--- config.mk ---
export PLATFORM = asap7
export DESIGN_NAME = bus_xcvr_ctrl
export DESIGN_NICKNAME = d
export VERILOG_FILES = /design/src/rtl/bus_xcvr_ctrl.sv
export SDC_FILE = /design/constraint.sdc
export NUM_CORES = 1
export LEC_CHECK = 0
export ABC_AREA = 0
export BUFFER_PORTS_ARGS = -buffer_cell BUFx2_ASAP7_75t_R
export CAP_MARGIN = 30
export CORE_MARGIN = 2
export CORE_UTILIZATION = 30
export CORNER = TC
export CTS_CLUSTER_DIAMETER = 20
export CTS_CLUSTER_SIZE = 16
export DETAILED_ROUTE_END_ITERATION = 8
export SLEW_MARGIN = 20
export SYNTH_ARGS = -nofsm -noshare
export SYNTH_HDL_FRONTEND = slang
export SYNTH_SLANG_ARGS = --single-unit
--- constraint.sdc ---
# times in ps, capacitances in fF
create_clock -name sysclk -period 317 [get_ports sysclk]
set_clock_uncertainty 5 [all_clocks]
set_input_delay 95.1 -clock sysclk [delete_from_list [all_inputs] [get_ports sysclk]]
set_output_delay 95.1 -clock sysclk [all_outputs]
set_load 2 [all_outputs]
--- src/rtl/bus_xcvr_ctrl.sv ---
// Round-robin sequencer for one octal inverting bus transceiver (74648 style).
// Enforces OE_n high around every DIR change and issues stored-mode capture clocks.
`timescale 1ns/1ps
module bus_xcvr_ctrl #(
  parameter int TURN_CYCLES = 2,
  parameter int XFER_CYCLES = 1
) (
  input  logic sysclk,
  input  logic sys_rst_n,
  input  logic REQ_AB,
  input  logic STORED_AB,
  input  logic REQ_BA,
  input  logic STORED_BA,
  output logic GNT_AB,
  output logic GNT_BA,
  output logic DONE_AB,
  output logic DONE_BA,
  output logic BUSY,
  output logic DIR,
  output logic OE_n,
  output logic SAB,
  output logic SBA,
  output logic CLKAB,
  output logic CLKBA
);
  localparam int MAXC = (TURN_CYCLES > XFER_CYCLES) ? TURN_CYCLES : XFER_CYCLES;
  localparam int CW   = (MAXC < 1) ? 1 : $clog2(MAXC + 1);
  localparam logic [CW-1:0] TURN_LD = CW'(TURN_CYCLES - 1);
  localparam logic [CW-1:0] XFER_LD = CW'(XFER_CYCLES - 1);
  localparam logic ONE_XFER = (XFER_CYCLES == 1);

  typedef enum logic [1:0] {IDLE, CAPT, TURN, XFER} state_t;

  state_t        state_q;
  logic [CW-1:0] cnt_q;
  logic          dir_new_q, stored_q, last_ab_q;
  logic          gnt_ab_q, gnt_ba_q, done_ab_q, done_ba_q, busy_q;
  logic          dir_q, oe_n_q, sab_q, sba_q, clkab_q, clkba_q;

  // Grant AB unless BA also wants the bus and AB was served last.
  logic pick_ab, pick_st, any_req;
  assign any_req = REQ_AB | REQ_BA;
  assign pick_ab = REQ_AB & (~REQ_BA | ~last_ab_q);
  assign pick_st = pick_ab ? STORED_AB : STORED_BA;

  always_ff @(posedge sysclk or negedge sys_rst_n) begin
    if (!sys_rst_n) begin
      state_q   <= IDLE;
      cnt_q     <= '0;
      dir_new_q <= 1'b0;
      stored_q  <= 1'b0;
      last_ab_q <= 1'b0;
      gnt_ab_q  <= 1'b0;
      gnt_ba_q  <= 1'b0;
      done_ab_q <= 1'b0;
      done_ba_q <= 1'b0;
      busy_q    <= 1'b0;
      dir_q     <= 1'b0;
      oe_n_q    <= 1'b1;
      sab_q     <= 1'b0;
      sba_q     <= 1'b0;
      clkab_q   <= 1'b0;
      clkba_q   <= 1'b0;
    end else begin
      case (state_q)
        IDLE: if (any_req) begin
          gnt_ab_q  <= pick_ab;
          gnt_ba_q  <= ~pick_ab;
          last_ab_q <= pick_ab;
          dir_new_q <= pick_ab;
          stored_q  <= pick_st;
          busy_q    <= 1'b1;
          if (pick_st) begin
            state_q <= CAPT;
            clkab_q <= pick_ab;
            clkba_q <= ~pick_ab;
          end else if (dir_q != pick_ab) begin
            state_q <= TURN;
            dir_q   <= pick_ab;
            cnt_q   <= TURN_LD;
          end else begin
            // Real-time, same direction: straight to the enabled phase.
            state_q   <= XFER;
            oe_n_q    <= 1'b0;
            cnt_q     <= XFER_LD;
            done_ab_q <= pick_ab & ONE_XFER;
            done_ba_q <= ~pick_ab & ONE_XFER;
          end
        end
        CAPT: begin
          clkab_q <= 1'b0;
          clkba_q <= 1'b0;
          if (dir_q != dir_new_q) begin
            state_q <= TURN;
            dir_q   <= dir_new_q;
            cnt_q   <= TURN_LD;
          end else begin
            state_q   <= XFER;
            oe_n_q    <= 1'b0;
            cnt_q     <= XFER_LD;
            sab_q     <= dir_new_q & stored_q;
            sba_q     <= ~dir_new_q & stored_q;
            done_ab_q <= dir_new_q & ONE_XFER;
            done_ba_q <= ~dir_new_q & ONE_XFER;
          end
        end
        TURN: begin
          if (cnt_q == '0) begin
            state_q   <= XFER;
            oe_n_q    <= 1'b0;
            cnt_q     <= XFER_LD;
            sab_q     <= dir_new_q & stored_q;
            sba_q     <= ~dir_new_q & stored_q;
            done_ab_q <= dir_new_q & ONE_XFER;
            done_ba_q <= ~dir_new_q & ONE_XFER;
          end else begin
            cnt_q <= cnt_q - CW'(1);
          end
        end
        XFER: begin
          if (cnt_q == '0) begin
            state_q   <= IDLE;
            oe_n_q    <= 1'b1;
            gnt_ab_q  <= 1'b0;
            gnt_ba_q  <= 1'b0;
            done_ab_q <= 1'b0;
            done_ba_q <= 1'b0;
            sab_q     <= 1'b0;
            sba_q     <= 1'b0;
            busy_q    <= 1'b0;
          end else begin
            cnt_q     <= cnt_q - CW'(1);
            done_ab_q <= dir_new_q & (cnt_q == CW'(1));
            done_ba_q <= ~dir_new_q & (cnt_q == CW'(1));
          end
        end
        default: state_q <= IDLE;
      endcase
    end
  end

  assign GNT_AB  = gnt_ab_q;
  assign GNT_BA  = gnt_ba_q;
  assign DONE_AB = done_ab_q;
  assign DONE_BA = done_ba_q;
  assign BUSY    = busy_q;
  assign DIR     = dir_q;
  assign OE_n    = oe_n_q;
  assign SAB     = sab_q;
  assign SBA     = sba_q;
  assign CLKAB   = clkab_q;
  assign CLKBA   = clkba_q;
endmodule

# --- After elaboration in Yosys (flattened, before gate mapping) ---
# Index checks and enable logic that the tools add are counted.
op_classes:
  reduce_logical: 14
  div: 0
  shifts: 0
  add_sub_neg: 1
  mux: 59
  bitwise_logic: 10
  n_eq_ne: 16
  magnitude_cmp: 0
  n_mul: 0
ops:
  columns: ["cell", "count"]
  rows:
  - ["$mux W1", 38]
  - ["$ne A2 B2 Y1 const B", 10]
  - ["$mux W2", 8]
  - ["$pmux W2 S4", 2]
  - ["$pmux W1 S2", 6]
  - ["$pmux W1 S4", 3]
  - ["$reduce_and A3 Y1", 4]
  - ["$reduce_and A5 Y1", 2]
  - ["$pmux W1 S3", 2]
  - ["$reduce_and A6 Y1", 1]
  - ["$and A1 B1 Y1", 5]
  - ["$eq A2 B1 Y1 const B", 2]
  - ["$eq A2 B2 Y1 const B", 2]
  - ["$logic_not A2 Y1", 2]
  - ["$reduce_and A4 Y1", 1]
  - ["$reduce_bool A2 Y1", 2]
  - ["$not A1 Y1", 3]
  - ["$reduce_bool A3 Y1", 1]
  - ["$ne A1 B1 Y1", 2]
  - ["$or A1 B1 Y1", 2]
  - ["$reduce_and A2 Y1", 1]
  - ["$sub A2 B1 Y2 const B", 1]
word_totals:
  romBits: 0
  ramBits: 0
  latchBits: 0
  ff_bits: 17
  out_inout_bits: 11
  n_memories: 0
  input_bits: 6

# --- Depth between registers and ports, before layout ---
depth:
  depth_word: 8
  depth_mapped: 7

# --- Least setup slack after synthesis ---
# No wires, ideal clock.
synth_timing:
  path_kind: "input -> register"
  startpoint: "input REQ_BA"
  endpoint: "register done_ab_q (netlist: DONE_AB)"
  path_slack_ps: 29.2
  path_buffers: 0
  arrival_time_ps: 259.2
  cell_stages: 6
  required_time_ps: 288.5
  setup_time_ps: 23.5
  path_cell_list: "INVx1 OA211x2 OR4x1 AND3x2 OA211x2 AOI21x1"
synth_via:
  elab_chain_cells: 7
  elab_cells_between_ends: 14
  cone_classes: "4 x eq/ne; 5 x mux; 4 x bitwise; 1 x reduce/logical"
synth_rtl:
  columns: ["item", "line_no", "rtl"]
  rows:
  - ["from (decl)", "12", "input logic REQ_BA,"]
  - ["$not A1 Y1", "43", "assign pick_ab = REQ_AB & (~REQ_BA | ~last_ab_q);"]
  - ["$or A1 B1 Y1", "43", null]
  - ["$and A1 B1 Y1", "43", null]
  - ["$mux W1", "77", "end else if (dir_q != pick_ab) begin"]
  - ["$mux W1", "73", "if (pick_st) begin"]
  - ["$mux W1", "66", "IDLE: if (any_req) begin"]
  - ["$pmux W1 S4", "65", "case (state_q)"]
  - ["to (signal assigned)", "86", "done_ab_q <= pick_ab & ONE_XFER;"]
  - ["to (signal assigned)", "103", "done_ab_q <= dir_new_q & ONE_XFER;"]
  - ["to (signal assigned)", "114", "done_ab_q <= dir_new_q & ONE_XFER;"]
  - ["to (decl)", "37", "logic gnt_ab_q, gnt_ba_q, done_ab_q, done_ba_q, busy_q;"]
# Several ways; a longest one is shown, not always the timed one. The select of a mux whose other input is x is not followed.
# A chain may end at the register's enable or synchronous reset.

# --- Worst setup path after layout ---
layout_timing:
  startpoint: "register state_q[1]"
  endpoint: "register done_ba_q (netlist: DONE_BA)"
layout_via:
  elab_chain_cells: 3
  elab_cells_between_ends: 11
  cone_classes: "8 x eq/ne; 1 x mux; 2 x reduce/logical"
layout_rtl:
  columns: ["item", "line_no", "rtl"]
  rows:
  - ["from (decl)", "34", "state_t state_q;"]
  - ["from (signal assigned)", "48", "state_q <= IDLE;"]
  - ["from (signal assigned)", "74", "state_q <= CAPT;"]
  - ["from (signal assigned)", "78", "state_q <= TURN;"]
  - ["$eq A2 B1 Y1 (tied with other cells)", "65", null]
  - ["$ne A2 B2 Y1 (no source line)", null, null]
  - ["$reduce_and A5 Y1 (no source line)", null, null]
  - ["to (signal assigned)", "87", "done_ba_q <= ~pick_ab & ONE_XFER;"]
  - ["to (signal assigned)", "104", "done_ba_q <= ~dir_new_q & ONE_XFER;"]
  - ["to (signal assigned)", "115", "done_ba_q <= ~dir_new_q & ONE_XFER;"]
  - ["to (decl)", "37", null]
# Several ways; a longest one is shown, not always the timed one.

==> impl_metrics.ini <==
[worst_setup_path]
cp_num_buf_inv = 0
end_kind = flip-flop
critPathMaxFanout = 11
crit_path_start_kind = flip-flop
path_delay_family = simple AND/OR/NAND/NOR gates
slowest_delay_ps = 100
crit_slowest_cell = DFFASRHQNx1
crit_required_ps = 344
cp_cell_sequence = NAND2x1, OR3x1, AND3x2, AND4x2, AO21x1
crit_arrival_ps = 323
crit_type = flip-flop to flip-flop

[logic_synthesis]
syn-cell-area_sq_um = 15.25
avgSynthCellArea_sq_um = 0.1350
synth-async-reset-ratio_pct = 100.0
synthDistinctLibCells = 27
netlist_top_cells_area = DFFASRHQNx1 (42%), INVx1 (6.3%), NAND2x1 (5.2%)
syn_inst = 113
synth_flop_cell = DFFASRHQNx1
synth_largest_area_cell = DFFASRHQNx1
yosys.area.top_type_share_pct = 42.26
ys_seq_area_share_pct = 42.26
yosys_warnings = 1
ys_seq_elements = 17

[placed_design]
dp_cells = 197
dp_hpwl_um = 255.7
dp_slack_ps = 10.90
io_buffers = 16
place.gp.congestion = 0.5006
placed_cell_area_sq_um = 18.60

[power]
p_switching_mw = 0.1746
clkPwrFrac_pct = 8.1
p_leak_nw = 11.79
p_int_mw = 0.2360
ir_worst_vdd_uv = 3599
total_power_mw = 0.4106
switching_share_pct = 42.52
p_comb_share_pct = 59.8
p_per_area_nw_per_um2 = 21730
power_frac_seq_pct = 32.2

[drt]
vias = 1158
drc = 0
wirelength_um = 320
wire_per_inst_um = 1.592
final_antenna_net_count = 0
drtIter0Drc = 21
via_per_inst = 5.761
drtPass1Iterations = 2

[global_routing]
grt_pass1_vias = 1032
track_usage_pct = 3.148
grt_pass1_wl_um = 502
gr-total-overflow = 0
grt_max_degree = 18

[die]
ios = 17
die-area_sq_um = 123.9
core_sq_um = 47.75
start_util_pct = 31.94
die_w_um = 11.13
num_rows = 25
die-height_um = 11.13

[clock_tree]
cts_buffers = 3
cts.reportedPaths.clkPinSlew_ps = 31
cts_max_path_buffers = 2
ctsHoldBuffers = 0
cts_resized = 0
h-tree-depth = 1
clock_sink_count = 17
cts-root-buf = BUFx2
insertion_delay_ps = 45
post-cts-setup-buffer-count = 0
cts_tree = built

[final_layout]
layout_common_cells = INVx1 (22), BUFx2 (20), DFFASRHQNx1 (17), TIEHIx1 (17), NAND2x1 (9)
fillCellCount = 242
final_cells = 201
area_growth_pct = 23.90
layout_commonest_cell = INVx1
antenna_cells = 0
drive_gt1_share_pct = 33.77
layout.nets = 158
design_area_sq_um = 18.90
reg_top3 = cnt_q: 2 flops, state_q: 2 flops

[timing]
slew_viol_final = 0
timing.fmax_mhz = 3373
timing.final.crit_share_pct = 93.54
hold_viol = 0
setup_viol = 0
fin_ws_ps = 20.49
period_needed_ps = 296.5
rsz0062_at_grt = false
fin_setup_tns_ps = 0
worst_slew_pin_slew_ps = 96.65
slew_headroom_pct = 69.80

[run]
max_cap_viol_count = 0

[min_path]
hold_path_class = input port to asynchronous set/reset pin

[status]
outcome = finished, final reports clean
## worst paths after layout
kind	endpoint	depth (start not counted)	start	slack, ps
setup / recovery	DONE_BA	5	state_q[1]	20
hold / removal	GNT_AB	1	sys_rst_n	47
setup reg to reg	DONE_BA	5	state_q[1]	20
hold reg to reg	SBA	1	SBA	51
max in group asynchronous	OE_n	1	sys_rst_n	215
min in group sysclk	SBA	1	SBA	51
## metrics by stage
| step | hold slack [ps] | util (%) |
|---|---|---|
| floorplan | 49.75 | - |
| global placement | 51.80 | 38.96 |
| detailed placement | 51.99 | 38.96 |
| CTS | 46.98 | 39.57 |
| global route | 44.96 | 39.57 |
| finish | 46.73 | 39.57 |
## logic make-up (layout without fill, tap and decap cells)
group	after synthesis	after routing	synth area share, %
other cells	1	17	0.2868
xor+xnor	1	1	1.052
buf+inv	25	47	8.987
compound gates	36	36	27.25
flops	17	17	42.26
simple gates	33	33	20.17
## synthesized netlist by cell type (all sizes together) (3+ instances only)
master,count
OR4,3
OA211,6
OAI21,3
NAND2,9
AO21,8
OA21,7
OR3,3
AND2,6
NOR2,5
BUF,3
DFFASRHQN,17
INV,22
## metal layers
metal | global-route usage (%) | wire length (um) | up-vias | part of all wire, %
M2 | 6.951 | 132 | 643 | 41
M6 | 0 | 0 | 0 | 0
M4 | 1.621 | 29 | 12 | 9.1
M1 | - | - | 443 | -
M3 | 5.834 | 147 | 60 | 46
M5 | 0.9330 | 11 | 0 | 3.4
M7 | 0 | 0 | - | 0
## power groups by stage
stage	sequential (mW)	clock, mW	combinational, mW
global route	0.134	0.0371	0.259
CTS	0.132	0.0342	0.248
finish	0.132	0.0331	0.245
floorplan	0.122	0	0.216
detailed placement	0.134	0	0.247
global placement	0.134	0	0.246
## area by class of cell
class / instances / area, sq um / area share (%)
clock buffers: 4 / 0.2916 / 1.543
inverters: 22 / 0.9623 / 5.093
multi-input cells: 70 / 7.392 / 39.12
flip-flops and latches: 17 / 6.444 / 34.10
well taps: 50 / 1.458 / 7.716
tie cells: 17 / 0.7436 / 3.935
repair buffers: 21 / 1.604 / 8.488
(Power assumes the default switching activity.)
